File: src/rtl/utopia_pkg.sv
// Shared constants and types for the Utopia level 1 PHY Rx-side transmitter.
package utopia_pkg;

  localparam int CELL_BYTES = 53;

  // Byte position within a cell, 0..52.
  typedef logic [5:0] byte_idx_t;

  localparam byte_idx_t LAST_IDX = byte_idx_t'(CELL_BYTES - 1);

  // Read-side transfer state toward the ATM layer.
  typedef enum logic [1:0] {
    ST_IDLE,
    ST_SEND,
    ST_DONE
  } rd_state_e;

endpackage

File: src/rtl/utopia_cell_ram.sv
// Cell buffer: DEPTH whole cells of 53 bytes, one write port, one registered read port.
module utopia_cell_ram
  import utopia_pkg::*;
#(
  parameter int DEPTH  = 2,
  parameter int ADDR_W = $clog2(DEPTH * CELL_BYTES)
) (
  input  logic              clk,
  input  logic              reset,
  input  logic              wr_en,
  input  logic [ADDR_W-1:0] wr_addr,
  input  logic [7:0]        wr_data,
  input  logic              rd_en,
  input  logic [ADDR_W-1:0] rd_addr,
  output logic [7:0]        rd_data
);

  logic [7:0] mem [DEPTH * CELL_BYTES];
  logic [7:0] rd_data_q, rd_data_d;

  // Byte storage write port.
  // NOTE: the storage array is deliberately not reset; only the read register is.
  always_ff @(posedge clk) begin
    if (wr_en) mem[wr_addr] <= wr_data;
  end

  // Read register loads only when a new byte is launched, so a paused transfer holds its byte.
  always_comb begin
    rd_data_d = rd_data_q;
    if (rd_en) rd_data_d = mem[rd_addr];
  end

  // Output register doubles as the Utopia data line.
  always_ff @(posedge clk) begin
    if (reset) rd_data_q <= 8'h00;
    else       rd_data_q <= rd_data_d;
  end

  assign rd_data = rd_data_q;

endmodule

File: src/rtl/utopia1_phy_rx_tx.sv
// PHY-side Utopia level 1 Rx transmitter: buffers whole cells, sends them under en.
module utopia1_phy_rx_tx
  import utopia_pkg::*;
#(
  parameter int DEPTH = 2,
  parameter int CNT_W = 16
) (
  input  logic             clk,
  input  logic             reset,
  input  logic [7:0]       in_data,
  input  logic             in_soc,
  input  logic             in_valid,
  output logic             in_ready,
  output logic [7:0]       data,
  output logic             soc,
  input  logic             en,
  output logic             clav,
  output logic [CNT_W-1:0] drop_cnt
);

  localparam int PTR_W  = (DEPTH > 1) ? $clog2(DEPTH) : 1;
  localparam int OCC_W  = $clog2(DEPTH + 1);
  localparam int ADDR_W = $clog2(DEPTH * CELL_BYTES);
  localparam logic [PTR_W-1:0] LAST_SLOT = PTR_W'(DEPTH - 1);
  localparam logic [OCC_W-1:0] FULL_OCC  = OCC_W'(DEPTH);

  function automatic logic [PTR_W-1:0] next_slot(input logic [PTR_W-1:0] p);
    return (p == LAST_SLOT) ? '0 : p + PTR_W'(1);
  endfunction

  function automatic logic [ADDR_W-1:0] slot_addr(input logic [PTR_W-1:0] slot,
                                                  input byte_idx_t idx);
    return ADDR_W'(slot) * ADDR_W'(CELL_BYTES) + ADDR_W'(idx);
  endfunction

  byte_idx_t         wr_idx_q, wr_idx_d, rd_idx_q, rd_idx_d;
  logic              wr_active_q, wr_active_d;
  logic [PTR_W-1:0]  wr_ptr_q, wr_ptr_d, rd_ptr_q, rd_ptr_d;
  rd_state_e         state_q, state_d;
  logic [OCC_W-1:0]  occ_q, occ_d;
  logic [CNT_W-1:0]  drop_cnt_q, drop_cnt_d;
  logic              soc_q, soc_d, clav_q, clav_d, in_ready_q, in_ready_d;
  logic              wr_en, rd_en, commit, free;
  logic [ADDR_W-1:0] wr_addr, rd_addr;

  // Write side: cell framing on in_soc, runt detection, commit after byte 53.
  // NOTE: every signal gets a default first so no path leaves it unassigned (no latch).
  always_comb begin
    wr_idx_d    = wr_idx_q;
    wr_active_d = wr_active_q;
    wr_ptr_d    = wr_ptr_q;
    drop_cnt_d  = drop_cnt_q;
    wr_en       = 1'b0;
    wr_addr     = slot_addr(wr_ptr_q, wr_idx_q);
    commit      = 1'b0;
    if (in_valid && in_ready_q) begin
      if (in_soc) begin
        // A new start while a cell is open abandons the partial cell.
        if (wr_active_q && drop_cnt_q != '1) drop_cnt_d = drop_cnt_q + CNT_W'(1);
        wr_en       = 1'b1;
        wr_addr     = slot_addr(wr_ptr_q, '0);
        wr_idx_d    = byte_idx_t'(1);
        wr_active_d = 1'b1;
      end else if (wr_active_q) begin
        wr_en = 1'b1;
        if (wr_idx_q == LAST_IDX) begin
          commit      = 1'b1;
          wr_active_d = 1'b0;
          wr_idx_d    = '0;
          wr_ptr_d    = next_slot(wr_ptr_q);
        end else begin
          wr_idx_d = wr_idx_q + byte_idx_t'(1);
        end
      end
    end
  end

  // Read FSM: launch byte 1 with soc, step on en low, hold on en high, free slot in DONE.
  always_comb begin
    state_d  = state_q;
    rd_idx_d = rd_idx_q;
    rd_ptr_d = rd_ptr_q;
    soc_d    = 1'b0;
    rd_en    = 1'b0;
    rd_addr  = slot_addr(rd_ptr_q, rd_idx_q);
    free     = 1'b0;
    case (state_q)
      ST_IDLE: begin
        if (!en && occ_q != '0) begin
          rd_en    = 1'b1;
          rd_addr  = slot_addr(rd_ptr_q, '0);
          soc_d    = 1'b1;
          rd_idx_d = byte_idx_t'(1);
          state_d  = ST_SEND;
        end
      end
      ST_SEND: begin
        if (!en) begin
          rd_en = 1'b1;
          if (rd_idx_q == LAST_IDX) begin
            rd_idx_d = '0;
            state_d  = ST_DONE;
          end else begin
            rd_idx_d = rd_idx_q + byte_idx_t'(1);
          end
        end
      end
      ST_DONE: begin
        free     = 1'b1;
        rd_ptr_d = next_slot(rd_ptr_q);
        state_d  = ST_IDLE;
        // Back-to-back: the next committed cell starts on the same edge the slot frees.
        if (!en && occ_q > OCC_W'(1)) begin
          rd_en    = 1'b1;
          rd_addr  = slot_addr(next_slot(rd_ptr_q), '0);
          soc_d    = 1'b1;
          rd_idx_d = byte_idx_t'(1);
          state_d  = ST_SEND;
        end
      end
      default: state_d = ST_IDLE;
    endcase
  end

  // Occupancy and the registered flow-control outputs derived from it.
  always_comb begin
    occ_d      = occ_q + OCC_W'(commit) - OCC_W'(free);
    in_ready_d = (occ_d < FULL_OCC);
    // A cell in DONE has been fully sent and no longer counts as available.
    if (state_d == ST_DONE) clav_d = (occ_d > OCC_W'(1));
    else                    clav_d = (occ_d != '0);
  end

  // State registers with synchronous reset.
  // NOTE: sequential state uses non-blocking assignments so all flops update together.
  always_ff @(posedge clk) begin
    if (reset) begin
      wr_idx_q    <= '0;
      wr_active_q <= 1'b0;
      wr_ptr_q    <= '0;
      rd_idx_q    <= '0;
      rd_ptr_q    <= '0;
      state_q     <= ST_IDLE;
      occ_q       <= '0;
      drop_cnt_q  <= '0;
      soc_q       <= 1'b0;
      clav_q      <= 1'b0;
      in_ready_q  <= 1'b1;
    end else begin
      wr_idx_q    <= wr_idx_d;
      wr_active_q <= wr_active_d;
      wr_ptr_q    <= wr_ptr_d;
      rd_idx_q    <= rd_idx_d;
      rd_ptr_q    <= rd_ptr_d;
      state_q     <= state_d;
      occ_q       <= occ_d;
      drop_cnt_q  <= drop_cnt_d;
      soc_q       <= soc_d;
      clav_q      <= clav_d;
      in_ready_q  <= in_ready_d;
    end
  end

  utopia_cell_ram #(
    .DEPTH (DEPTH),
    .ADDR_W(ADDR_W)
  ) u_ram (
    .clk    (clk),
    .reset  (reset),
    .wr_en  (wr_en),
    .wr_addr(wr_addr),
    .wr_data(in_data),
    .rd_en  (rd_en),
    .rd_addr(rd_addr),
    .rd_data(data)
  );

  assign soc      = soc_q;
  assign clav     = clav_q;
  assign in_ready = in_ready_q;
  assign drop_cnt = drop_cnt_q;

endmodule
File: config.mk
export PLATFORM = ihp-sg13g2
export DESIGN_NAME = utopia1_phy_rx_tx
export DESIGN_NICKNAME = d
export VERILOG_FILES = /design/src/rtl/utopia_pkg.sv /design/src/rtl/utopia_cell_ram.sv /design/src/rtl/utopia1_phy_rx_tx.sv
export SDC_FILE = /design/constraint.sdc
export NUM_CORES = 1
export LEC_CHECK = 0
export ABC_AREA = 1
export ABC_CLOCK_PERIOD_IN_PS = 2000
export BUFFER_PORTS_ARGS = -buffer_cell sg13g2_buf_4
export CAP_MARGIN = 20
export CORE_AREA = 18 18 642 334
export CTS_BUF_LIST = sg13g2_buf_8
export DETAILED_ROUTE_END_ITERATION = 16
export DIE_AREA = 0 0 660 352
export MAX_ROUTING_LAYER = Metal4
export PLACE_DENSITY = 0.66
export SKIP_LAST_GASP = 1
export SYNTH_ARGS = -nofsm -noshare
export SYNTH_HDL_FRONTEND = slang
export SYNTH_SLANG_ARGS = --single-unit
File: constraint.sdc
create_clock -name clk -period 2 [get_ports clk]
set_input_delay 0.2 -clock clk [delete_from_list [all_inputs] [get_ports clk]]
set_output_delay 0.2 -clock clk [all_outputs]
set_load 0.01 [all_outputs]
# Word level (Yosys, flattened, before mapping)
# Memories as Yosys holds them, arrays and structs flattened. A register that Yosys moved wholly into a read port is not among the register bits.
# Index checks and enable logic that the tools add are counted.
[word_totals] reg_bits=38 ram_bits=848 inputBits=13 elab_cells=90 n_memories=1
[classes] n_addsub=9 n_mul=3 n_lt_le_gt_ge=3 n_eq_ne=9 n_mux=39 bitwise_logic=1 n_reduce_logical=14
[mem_list] name="u_ram.mem" words=106 width=8 read_ports=1 rd_ports_with_merged_regs=1 write_ports=1 line="utopia_cell_ram.sv:18" rtl="logic [7:0] mem [DEPTH * CELL_BYTES];"
[ops] operator="$mux W6" count=7
[ops] operator="$mux W7" count=4
[ops] operator="$mul A1 B6 Y7 const B" count=3
[ops] operator="$mux W1" count=20
[ops] operator="$pmux W6 S3" count=1
[ops] operator="$add A16 B1 Y16 const B" count=1
[ops] operator="$ne A16 B16 Y1 const B" count=1
[ops] operator="$add A7 B6 Y7" count=2
[ops] operator="$pmux W7 S2" count=1
[ops] operator="$add A6 B1 Y6 const B" count=2
[ops] operator="$eq A6 B6 Y1 const B" count=2
[ops] operator="$reduce_and A4 Y1" count=2
[ops] operator="$mux W2" count=3
[ops] operator="$ne A2 B2 Y1 const B" count=3
[ops] operator="$pmux W2 S3" count=1
[ops] operator="$reduce_bool A2 Y1" count=3
[ops] operator="$eq A2 B2 Y1 const B" count=2
[ops] operator="$gt A2 B1 Y1 const B" count=2
[ops] operator="$logic_and A1 B1 Y1" count=4
[ops] operator="$pmux W1 S3" count=1
[ops] operator="$reduce_and A3 Y1" count=1
[ops] operator="$reduce_bool A3 Y1" count=1
[ops] operator="$add A1 B1 Y1 const B" count=2
[ops] operator="$add A2 B1 Y2" count=1
[ops] operator="8 further kinds" count=8

# Logic depth before layout (Yosys ltp)
# Gate-level depths: netlist of run 1.
[depth] depth_word=9 mapped_depth=21 ltp_nobuf=18

# Cells and area by module
# A second synthesis of run 1 with hierarchy kept.
[unflattened] hier_cells=5369 hier_area_um2=84833.7
[by_module_without_submodules] mod="utopia_cell_ram" instances=1 cells_per_inst=5042 area_per_inst_um2=80517.4 seq_area_each_um2=41934.4
[by_module_without_submodules] mod="utopia1_phy_rx_tx" instances=1 cells_per_inst=327 area_per_inst_um2=4316.4 seq_area_each_um2=1861.6

# Worst setup path before layout of run 1
# No wires, ideal clock.
[synth_path] path_kind="flip-flop to flip-flop" start="register rd_idx_q[1]" end="register u_ram.rd_data_q[3] (netlist: u_ram.rd_data[3]), read port of u_ram.mem" setup_time_ns=0.128 arrival_ns=1.567 t_required_ns=1.872 setup_slack_ns=0.305 stages_incl_launch_ff=20 n_path_buf=7 synth_period_minus_slack_ns=1.695 cell_sequence="dfrbpq_1 > buf_8 > nand3_1 > buf_2 > nand3_1 > nand3_1 > buf_8 > nand2_2 > buf_16 > buf_16 > buf_16 > buf_16 > nand2_1 > a21oi_1 > nand2b_1 > a21o_1 > a21oi_1 > nand2_1 > nand2_2 > a21oi_2"
[synth_via] elab_chain_len=3 word_cells_on_any_way=4
[synth_lines] item="from (decl)" line="utopia1_phy_rx_tx.sv:36" rtl="byte_idx_t wr_idx_q, wr_idx_d, rd_idx_q, rd_idx_d;"
[synth_lines] item="from (signal assigned)" line="utopia1_phy_rx_tx.sv:153" rtl="rd_idx_q <= rd_idx_d;"
[synth_lines] item="$add A7 B6 Y7 *" line="utopia1_phy_rx_tx.sv:33" rtl="return ADDR_W'(slot) * ADDR_W'(CELL_BYTES) + ADDR_W'(idx);"
[synth_lines] item="$mux W7, on equally long branches" line="utopia1_phy_rx_tx.sv:113, utopia1_phy_rx_tx.sv:89"
[synth_lines] item="$pmux W7 S2 *" line="utopia1_phy_rx_tx.sv:87" rtl="case (state_q)"
[synth_lines] item="to (decl)" line="utopia_cell_ram.sv:19" rtl="logic [7:0] rd_data_q, rd_data_d;"
# Every way passes the cells marked *; elsewhere a longest branch is shown, timed or not.
# A chain may end at the register's enable or synchronous reset.

# Final worst setup path of run 1
[layout_path] start="register occ_q[1]" end="register u_ram.rd_data_q[3] (netlist: u_ram.rd_data[3]), read port of u_ram.mem"
[layout_via] elab_chain_len=4 word_cells_on_any_way=10
[layout_lines] item="from (decl)" line="utopia1_phy_rx_tx.sv:40" rtl="logic [OCC_W-1:0] occ_q, occ_d;"
[layout_lines] item="from (signal assigned)" line="utopia1_phy_rx_tx.sv:144" rtl="occ_q <= '0;"
[layout_lines] item="from (signal assigned)" line="utopia1_phy_rx_tx.sv:156" rtl="occ_q <= occ_d;"
[layout_lines] item="$gt A2 B1 Y1 / $reduce_bool A2 Y1 (equally long branches)" line="utopia1_phy_rx_tx.sv:113, utopia1_phy_rx_tx.sv:89"
[layout_lines] item="$logic_and A1 B1 Y1, on equally long branches" line="utopia1_phy_rx_tx.sv:113, utopia1_phy_rx_tx.sv:89"
[layout_lines] item="$mux W1, or another cell as far along" line="utopia1_phy_rx_tx.sv:113" rtl="if (!en && occ_q > OCC_W'(1)) begin"
[layout_lines] item="$pmux W1 S3 / $pmux W7 S2 (equally long branches)" line="utopia1_phy_rx_tx.sv:87"
# Parallel ways exist; a longest one is shown, timed or not.

==> impl_metrics.py, run 1 <==
metrics = {
    "sta": {
        "finalClockSkew_ns": 0.0255,
        "hold_viol": 0,
        "grt_setup_unrepaired": "yes",
        "setup_ws_ns": -0.324,
        "period_share_pct": 116,
        "drv_fanout": 1,
        "setup-tns-final_ns": -2.23,
        "setup_viol_count_final": 8,
        "relSlewSlack_pct": 76.4,
        "worst_pin_slew_ns": 0.591,
        "max_freq_ghz": 0.430,
        "hold_ws_ns": 0.103,
        "slew_viol_final": 0,
        "fin_crit_ns": 2.32,
    },
    "setup_path": {
        "cp_num_cells": 19,
        "reg2reg_depth": 19,
        "worst-path-buf-inv": 5,
        "endpoint_kind": "register",
        "path_delay_family": "simple AND/OR/NAND/NOR gates",
        "path_cells": "inv_4, nand2_2, nand3_1, nand3_1, nor2_2, nor2_2, buf_8, buf_8, buf_4, nand2b_1, nand3_1, nand2_1, nand3_1, nand3_1, buf_4, nand3_1, nand3_1, nand2_2, a21oi_2",
        "cp_slowest_cell": "nand3_1",
        "critPathKind": "reg -> reg",
        "worstPathArrival_ns": 2.61,
        "critical-path-max-stage-delay_ns": 0.22,
        "required_ns": 2.29,
        "critPathLaunchType": "register",
        "crit_fanout": 6,
        "path_common_cell": "nand3_1",
    },
    "job": {
        "cap_violations": 0,
    },
    "layout": {
        "area_growth_pct": 15.3,
        "drive_gt1_share_pct": 13.2,
        "insertedDiodeCount": 0,
        "nets": 7041,
        "utilization_pct": 51.4,
    },
    "logic_synthesis": {
        "synthTopCellsByArea": "dfrbpq_1, nand2_1, o21ai_1",
        "ys_ff_latch": 894,
        "yosysMostFrequentCell": "nand2_1",
        "ys.flop_type": "dfrbpq_1",
        "synth_top_area_share_pct": 50.2,
        "synth.yosys.seq_area_share_pct": 50.2,
        "avgSynthCellArea_um2": 15.9,
        "synth.distinct_cells": 35,
        "yosys.area.top_type": "dfrbpq_1",
        "ys_top_cells_by_count": "nand2_1, o21ai_1, dfrbpq_1, nand3_1, nand2b_1",
        "yosysWarnings": 1,
        "synth_area_um2": 87200,
        "synth_cells": 5485,
    },
    "drt": {
        "wl_metal4_um": 3470,
        "wl_per_cell_um": 29.6,
        "ant_nets": 0,
        "wl_metal3_um": 120000,
        "drt_wl_total_um": 208000,
        "firstDrtPassIters": 5,
        "vias": 39600,
        "viasPerCell": 5.64,
        "wl_metal2_um": 84300,
        "route.detailed.drc": 0,
        "drt_iter0_drc": 1717,
    },
    "clock_network": {
        "tritoncts": "done",
        "clk_pin_slew_ns": 0.03,
        "clockBufferDepth": 3,
        "cts_sinks": 894,
        "numCtsBuffers": 129,
        "insertion_delay_ns": 0.43,
        "cts_root_buffer": "buf_8",
        "cts_max_level": 4,
    },
    "global_route": {
        "grt_pass1_vias": 41600,
        "antenna_found_initial": 0,
        "grt_max_degree": 17,
        "grt_pass1_wl_um": 305000,
        "grt-ovfl-total": 0,
        "grtUsageTotal_pct": 15.6,
    },
    "power_and_ir_drop": {
        "power_density_nw_per_um2": 351,
        "p_leak_uw": 6.47,
        "ir_drop_uv": 14000,
    },
    "outcome": {
        "violations": "max-fanout violations, negative setup slack",
        "outcome": "finished, violations left",
    },
    "placement": {
        "dp_hpwl_um": 165000,
        "globalplace.congestion": 0.653,
        "portBuffers": 39,
    },
    "worst_hold_path": {
        "hp-class": "in -> reg",
        "hold_depth": 5,
    },
    "floorplan": {
        "n_tap_cell": 0,
        "start_util_pct": 44.6,
        "die-area_um2": 232000,
        "core-area_um2": 196000,
        "ioPinCount": 40,
        "die_h_um": 352,
        "die_x_um": 660,
        "rows": 83,
    },
}
## metrics by stage
stage | setup WS, ns | power [uW] | cell area, um2 | cells
final | -0.324 | 35300 | 101000 | 7028
after global routing | -0.422 | 36100 | 101000 | 7028
after CTS | -0.318 | 35200 | 99900 | 7010
after detailed placement | -0.609 | 26100 | 96100 | 6854
after global placement | -0.431 | 26100 | 96000 | 6851
after floorplan | 0.305 | 25700 | 93700 | 6378
## layer usage
metal	vias up	GRT usage [%]	share of wire, %
Metal1	20700	-	-
Metal2	18300	20.6	41
Metal3	624	24.2	58
Metal4	0	0.00179	1.7
Metal5	-	-	0
## cell families (layout without fill, tap and decap cells)
group           after synthesis  count (layout)  share of synthesized area, %
compound gates             1294            1294                          13.6
xor+xnor                     11              11                         0.183
buf+inv                     794            1444                          12.7
flops                       894             894                          50.2
other cells                   1             894                       0.00832
simple gates               2491            2491                          23.3
## registers in the layout, summed over array words and instances (netlist names), 2 cells and up
name,cells
state_q,2
wr_idx_q,6
rd_idx_q,6
drop_cnt,16
occ_q,2
u_ram.mem,848
u_ram.rd_data,8
## final cells by class
| type | instances | area [um2] |
|---|---|---|
| Clock inverter | 2 | 10.9 |
| Multi-Input combinational cell | 3796 | 32600 |
| Fill cell | 11200 | 95100 |
| Tie cell | 894 | 6490 |
| Inverter | 241 | 1390 |
| Clock buffer | 129 | 3040 |
| Timing Repair Buffer | 1072 | 13100 |
| Sequential cell | 894 | 43800 |
## worst min-delay path, stage by stage
cell,delay [ns]
buf_4,0.08
inv_2,0.04
buf_1,0.07
nand3_1,0.06
nor2_1,0.04
## final timing paths
kind	end	from	slack [ns]
hold reg to reg	u_ram.mem[89][2]$_DFFE_PP_	u_ram.mem[89][2]$_DFFE_PP_	0.29
hold / removal	state_q[1]$_SDFF_PP0_	en	0.10
setup / recovery	u_ram.rd_data[3]$_SDFFE_PP0P_	occ_q[1]$_SDFF_PP0_	-0.32
setup reg to reg	u_ram.rd_data[3]$_SDFFE_PP0P_	occ_q[1]$_SDFF_PP0_	-0.32
## power by group
| part | internal, uW | total (uW) | switching, uW |
|---|---|---|---|
| Sequential | 24500 | 24600 | 97.7 |
| Clock | 4740 | 9370 | 4620 |
| Combinational | 404 | 1300 | 892 |
## placed cells by master, fill, tap and decap left out, types with 2 or more instances in the layout
| cell | n |
|---|---|
| xor2_1 | 3 |
| buf_2 | 218 |
| nand3b_1 | 13 |
| nor4_1 | 4 |
| tiehi | 894 |
| o21ai_1 | 967 |
| nand2b_2 | 10 |
| inv_2 | 13 |
| dfrbpq_2 | 6 |
| and2_1 | 11 |
| and3_1 | 3 |
| buf_16 | 23 |
| nor3_2 | 2 |
| nand2_2 | 92 |
| nor2_1 | 134 |
| nor2b_2 | 5 |
| nand2b_1 | 460 |
| buf_8 | 284 |
| nor2b_1 | 19 |
| a21o_1 | 10 |
| nand3_1 | 469 |
| and2_2 | 7 |
| buf_1 | 463 |
| inv_1 | 222 |
| inv_4 | 7 |
| nand2_1 | 1199 |
| a21oi_2 | 25 |
| dfrbpq_1 | 888 |
| buf_4 | 209 |
| dlygate4sd3_1 | 4 |
| nand4_1 | 3 |
| nor3_1 | 31 |
| a21oi_1 | 290 |
| nor2_2 | 29 |
| xnor2_1 | 8 |
## timing repair
item                                    in CTS  in global routing
endpoints found under the hold margin        9                  0
gates resized for setup                     92                 79
pin swaps                                   45                 47
hold buffers                                 4                  0
setup buffers                               23                 21
endpoints found under the setup margin      14                358
No activity file was read; power rests on OpenSTA's default activity.
==> run 2: changes to the inputs <==
Settings changed: ABC_AREA 1 to 0, CORE_AREA 18 18 642 334 to 18 18 372 552, DIE_AREA 0 0 660 352 to 0 0 390 570.
==> run 2 against run 1 <==
  * The flow still finishes with violations (max-fanout violations, negative setup slack)
  * Setup slack better by 0.11 ns
  * Synthesized area down 3.7%
  * First-iteration DRC count up 79%
  * Sequential cell count unchanged
  * Sequential power down 2%
  * Largest power group unchanged
  * Global-route usage up 1.5 points
  * Cell count down 19%
  * Clock-buffer cell count unchanged
  * Combinational power down 28%
  * Die area down 4.3%
  * Worst hold slack worse by 0.0038 ns
==> impl_metrics.py, run 2 <==
metrics = {
    "layout": {
        "layout.cells.most_common_list": "tiehi, dfrbpq_1, mux2_1, buf_1, o21ai_1",
        "regMostFlops": "u_ram.mem",
        "largest_reg_flops": 848,
        "area_growth_pct": 18.2,
        "insertedDiodeCount": 0,
        "layout_commonest_cell": "tiehi",
        "fin_cells": 5720,
        "nets": 5734,
        "drive_gt1_share_pct": 12.6,
        "utilization_pct": 52.6,
    },
    "drt": {
        "wl_per_cell_um": 38.1,
        "route.detailed.drc": 0,
        "viasPerCell": 6.50,
        "routed.top_layer": "Metal4",
        "ant_nets": 0,
        "drt_iter0_drc": 3080,
        "wl_metal4_um": 21300,
        "wl_metal3_um": 85200,
        "drt_wl_total_um": 218000,
        "wl_metal2_um": 112000,
        "vias": 37200,
        "firstDrtPassIters": 5,
    },
    "sta": {
        "grt_setup_unrepaired": "yes",
        "setup_viol_count_final": 8,
        "worst_pin_slew_ns": 0.531,
        "setup-tns-final_ns": -1.43,
        "slew_viol_final": 0,
        "setup_ws_ns": -0.212,
        "max_freq_ghz": 0.452,
        "drv_fanout": 1,
        "hold_viol": 0,
        "period_share_pct": 111,
        "hold_ws_ns": 0.0995,
        "finalClockSkew_ns": 0.0188,
        "fin_crit_ns": 2.21,
        "relSlewSlack_pct": 78.8,
    },
    "global_route": {
        "grt_max_degree": 17,
        "antenna_found_initial": 1,
        "grt_pass1_vias": 36500,
        "grt_pass1_wl_um": 308000,
        "grt-ovfl-total": 0,
        "grtUsageTotal_pct": 17.1,
    },
    "setup_path": {
        "critPathLaunchType": "register",
        "crit_start": "rd_idx_q[1]$_SDFFE_PP0P_",
        "required_ns": 2.31,
        "worstPathArrival_ns": 2.52,
        "endpoint_kind": "register",
        "timing.rr.start": "rd_idx_q[1]$_SDFFE_PP0P_",
        "reg2reg_depth": 12,
        "critPathKind": "reg -> reg",
        "crit_fanout": 6,
    },
    "worst_hold_path": {
        "hp-class": "in -> reg",
        "hold_start": "in_valid",
        "hold_depth": 4,
    },
    "floorplan": {
        "n_tap_cell": 0,
        "die_x_um": 390,
        "die_h_um": 570,
        "ioPinCount": 40,
        "start_util_pct": 44.5,
        "die-area_um2": 222000,
        "rows": 141,
        "core-area_um2": 189000,
    },
    "placement": {
        "portBuffers": 39,
        "dp.cells": 5527,
        "globalplace.congestion": 0.723,
        "dp_hpwl_um": 173000,
        "dp_slack_ns": -0.672,
    },
    "clock_network": {
        "numCtsBuffers": 129,
        "cts_sinks": 894,
        "tritoncts": "done",
        "clockBufferDepth": 3,
        "insertion_delay_ns": 0.43,
        "clk_pin_slew_ns": 0.04,
        "cts_root_buffer": "buf_8",
        "cts_max_level": 4,
    },
    "power_and_ir_drop": {
        "p_leak_uw": 6.17,
        "ir_drop_uv": 10900,
        "power_density_nw_per_um2": 346,
    },
    "logic_synthesis": {
        "yosysWarnings": 1,
        "yosysMostFrequentCell": "dfrbpq_1",
        "synthTopCellsByArea": "dfrbpq_1, mux2_1, o21ai_1",
        "synth.distinct_cells": 39,
        "ys_ff_latch": 894,
        "synth_top_area_share_pct": 52.1,
        "synth_area_um2": 84000,
        "ys.flop_type": "dfrbpq_1",
        "synth.yosys.seq_area_share_pct": 52.1,
        "yosys.area.top_type": "dfrbpq_1",
        "synth_cells": 4155,
        "avgSynthCellArea_um2": 20.2,
        "ys_top_cells_by_count": "dfrbpq_1, mux2_1, o21ai_1, a21oi_1, nor2_1",
    },
    "job": {
        "cap_violations": 0,
    },
    "outcome": {
        "violations": "max-fanout violations, negative setup slack",
        "outcome": "finished, violations left",
    },
}
-- run 2: cell types whose count changed after synthesis, sizes merged, moves of 48 or more --
cell,change
nand2,-1098
mux2,+799
o21ai,-637
nand2b,-418
nand3,-376
a221oi,+123
a21oi,-81
inv,-57
nor2,+49
buf,-48
-- run 2: repair_timing --
action / in CTS / in global routing
pin swaps: 62 / 49
gates resized for setup: 142 / 53
setup buffers: 45 / 19
cloned: 0 / 0
hold buffers: 7 / 0
endpoints found under the setup margin: 9 / 45
hold endpoints to repair: 13 / 0
-- run 2: worst paths after layout --
kind                                                 endpoint  slack [ns]
worst max-delay path            u_ram.rd_data[5]$_SDFFE_PP0P_       -0.21
worst min-delay path                 wr_idx_q[0]$_SDFFE_PP0P_         0.1
worst max register to register  u_ram.rd_data[5]$_SDFFE_PP0P_       -0.21
worst min register to register     u_ram.mem[46][2]$_DFFE_PP_        0.30
-- run 2: logic make-up (layout without fill, tap and decap cells) --
kind of cell              after synthesis  after routing  share of synthesized area [%]
DFF                                   894            894                           52.1
other                                   1            894                        0.00864
xor gates and xnor gates               26             26                          0.449
muxes                                 845            845                           19.3
buffers and inverters                 689           1361                           8.61
and+or+nand+nor                       915            915                           9.82
AOI/OAI and AO/OA                     785            785                           9.62
-- run 2: power breakdown --
group          switching [uW]  internal [uW]
registers                59.6          24100
logic                     658            282
clock network            4520           4740
total                    5230          29100
-- run 2: routing by layer --
metal	up-vias	global-route usage (%)
Metal5	-	-
Metal3	1975	17.5
Metal1	17600	-
Metal2	17600	31.5
Metal4	0	2.27
-- run 2: area by class of cell --
cell class	instances	area, um2
Clock buffer	129	3040
Inverter	184	1010
Clock inverter	1	7.26
Timing Repair Buffer	1047	11600
Fill cell	10200	89300
Sequential cell	894	43800
Tie cell	894	6490
Multi-Input combinational cell	2571	33300
-- run 2: stage by stage --
step                      area (um2)  power [uW]
after floorplan                90500       25000
after global placement         94400       25300
after detailed placement       94400       25300
after CTS                      98800       34300
after global routing           99300       35100
final                          99300       34400
-- run 2: worst max-delay path, stage by stage, from the launching register on --
cell and delay [ns]:
dfrbpq_2 0.21, buf_2 0.11, a21o_1 0.13, a221oi_1 0.21, buf_1 0.13, buf_1 0.18
buf_2 0.21, or3_1 0.13, buf_1 0.11, a221oi_1 0.07, a22oi_1 0.30, a221oi_1 0.16
a21o_1 0.14
==> run 3: changes to the inputs <==
Settings changed: ABC_CLOCK_PERIOD_IN_PS 2000 to 2100.
Clock period 2 ns to 2.1 ns, I/O delays scaled along.
==> run 3 against run 2 <==
  * The run still ends with max-fanout violations, negative setup slack unresolved
  * Critical path type unchanged
  * Cell count fell by 0.70%
  * Highest routed layer unchanged
  * Register-to-register slack better by 0.06 ns
  * Clock power is 5.2% lower
  * Setup slack improved by 0.060 ns
  * Wire length down 2.1%
  * Worst hold slack about the same
  * Non-clock buffer count is 41 lower
  * Die area is the same
  * Clock-buffer cell count did not move
  * Utilization decreased by 0.38 points
==> impl_metrics.py, run 3 (synthesis results as in run 2) <==
metrics = {
    "clock_network": {
        "cts_max_level": 4,
        "clk_pin_slew_ns": 0.04,
        "insertion_delay_ns": 0.44,
        "cts_root_buffer": "buf_8",
        "numCtsBuffers": 129,
        "tritoncts": "done",
        "cts_sinks": 894,
        "clockBufferDepth": 3,
    },
    "sta": {
        "hold_ws_ns": 0.0997,
        "setup_viol_count_final": 8,
        "max_freq_ghz": 0.444,
        "setup_ws_ns": -0.153,
        "hold_viol": 0,
        "finalClockSkew_ns": 0.0266,
        "fin_crit_ns": 2.25,
        "drv_fanout": 2,
        "relSlewSlack_pct": 78.6,
        "period_share_pct": 107,
        "worst_pin_slew_ns": 0.536,
        "slew_viol_final": 0,
        "grt_setup_unrepaired": "yes",
    },
    "drt": {
        "wl_metal2_um": 108000,
        "route.detailed.drc": 0,
        "drt_iter0_drc": 3157,
        "drt_wl_total_um": 214000,
        "wl_metal4_um": 21100,
        "viasPerCell": 6.48,
        "wl_per_cell_um": 37.6,
        "ant_nets": 0,
        "wl_metal3_um": 84400,
        "vias": 36800,
        "firstDrtPassIters": 5,
    },
    "setup_path": {
        "worstPathArrival_ns": 2.56,
        "endpoint_kind": "register",
        "timing.rr.end": "u_ram.rd_data[6]$_SDFFE_PP0P_",
        "critPathKind": "reg -> reg",
        "timing.rr.start": "state_q[0]$_SDFF_PP0_",
        "critPathLaunchType": "register",
        "required_ns": 2.40,
        "regToRegSetupSlack_ns": -0.15,
        "crit_fanout": 5,
        "reg2reg_depth": 13,
    },
    "layout": {
        "final_cell_area_um2": 98600,
        "layout_commonest_cell": "tiehi",
        "layout.cells.most_common_list": "tiehi, dfrbpq_1, mux2_1, buf_1, o21ai_1",
        "regMostFlops": "u_ram.mem",
        "nets": 5693,
        "largest_reg_flops": 848,
        "area_growth_pct": 17.3,
        "drive_gt1_share_pct": 11.9,
        "fillers": 10300,
    },
    "power_and_ir_drop": {
        "power_density_nw_per_um2": 332,
        "p_leak_uw": 6.19,
        "ir_drop_uv": 13100,
    },
    "global_route": {
        "grt-ovfl-total": 0,
        "grt_max_degree": 17,
        "grt_pass1_wl_um": 302000,
        "grtUsageTotal_pct": 16.7,
        "antenna_found_initial": 4,
        "grt_pass1_vias": 35900,
    },
    "placement": {
        "portBuffers": 39,
        "dp_hpwl_um": 169000,
        "dp_slack_ns": -0.527,
        "placed_cell_area_um2": 93800,
        "globalplace.congestion": 0.672,
    },
    "floorplan": {
        "die-area_um2": 222000,
        "n_tap_cell": 0,
        "die_x_um": 390,
        "core-area_um2": 189000,
        "rows": 141,
        "ioPinCount": 40,
        "die_h_um": 570,
        "start_util_pct": 44.5,
    },
    "outcome": {
        "violations": "max-fanout violations, negative setup slack",
        "outcome": "finished, violations left",
    },
    "worst_hold_path": {
        "hold_start": "in_valid",
        "hold_path_end": "wr_idx_q[0]$_SDFFE_PP0P_",
        "hp-class": "in -> reg",
        "hold_depth": 4,
    },
    "job": {
        "cap_violations": 0,
    },
}
[run 3: cell types whose count changed in the layout (fill, tap and decap cells not counted), sizes merged]
cell         delta
antennanp       +1
buf            -40
dlygate4sd3     -1
[run 3: where the power goes]
part | internal [uW] | switching (uW) | total, uW
clock network | 4520 | 4260 | 8780
logic | 266 | 610 | 877
registers | 23000 | 61.2 | 23000
total | 27800 | 4930 | 32700
[run 3: worst max-delay path, stage by stage (launching register included)]
cell and delay [ns]:
dfrbpq_1 0.18, buf_1 0.11, nor2_2 0.14, buf_2 0.16
a22oi_1 0.13, buf_1 0.17, buf_8 0.11, nor2_2 0.11
buf_2 0.12, and3_1 0.12, nor4_2 0.06, nor4_2 0.32
a221oi_1 0.23, a21o_1 0.16
[run 3: layout make-up]
type,count,area [um2],share of cell area [%]
multi-input combinational,2571,33300,33.7
clock buffer,129,3040,3.09
clock inverter,1,7.26,0.00736
inverter,184,1010,1.02
timing repair buffer,1006,10900,11.1
antenna,1,5.44,0.00552
tie,894,6490,6.58
sequential,894,43800,44.4
[run 3: metrics by stage]
stage	total power [uW]	util (%)	setup TNS, ns	cells
6_report	32700	52.3	-0.744	5680
5_1_grt	33400	52.3	-1.41	5680
4_1_cts	32700	51.8	-0.357	5648
3_5_place_dp	24100	49.7	-4.23	5486
3_3_place_gp	24100	49.7	-3.19	5484
2_1_floorplan	23800	-	0	5048
[run 3: what timing repair did]
item	in CTS	in global routing
gates resized for setup	101	99
pin swaps	48	81
setup buffers	30	37
setup endpoints to repair	15	150
cloned	0	0
hold buffers	4	2
hold endpoints to repair	4	3
[run 3: how the worst max path moves through the flow]
| stage | depth (start not counted) | start | to | slack (ns) |
|---|---|---|---|---|
| floorplan | 15 | en | u_ram.rd_data[4]$_SDFFE_PP0P_ | 0.32 |
| global placement | 15 | en | u_ram.rd_data[4]$_SDFFE_PP0P_ | -0.43 |
| detailed placement | 15 | en | u_ram.rd_data[6]$_SDFFE_PP0P_ | -0.53 |
| CTS | 14 | rd_ptr_q$_SDFFE_PP0P_ | u_ram.rd_data[5]$_SDFFE_PP0P_ | -0.07 |
| global route | 15 | rd_ptr_q$_SDFFE_PP0P_ | u_ram.rd_data[6]$_SDFFE_PP0P_ | -0.24 |
| finish | 13 | state_q[0]$_SDFF_PP0_ | u_ram.rd_data[6]$_SDFFE_PP0P_ | -0.15 |
[run 3: layer usage]
metal | vias up | GRT usage, % | share of wire, %
Metal5 | - | - | 0
Metal4 | 0 | 1.94 | 9.9
Metal3 | 1867 | 17.3 | 40
Metal2 | 17400 | 30.8 | 51
Metal1 | 17600 | - | -
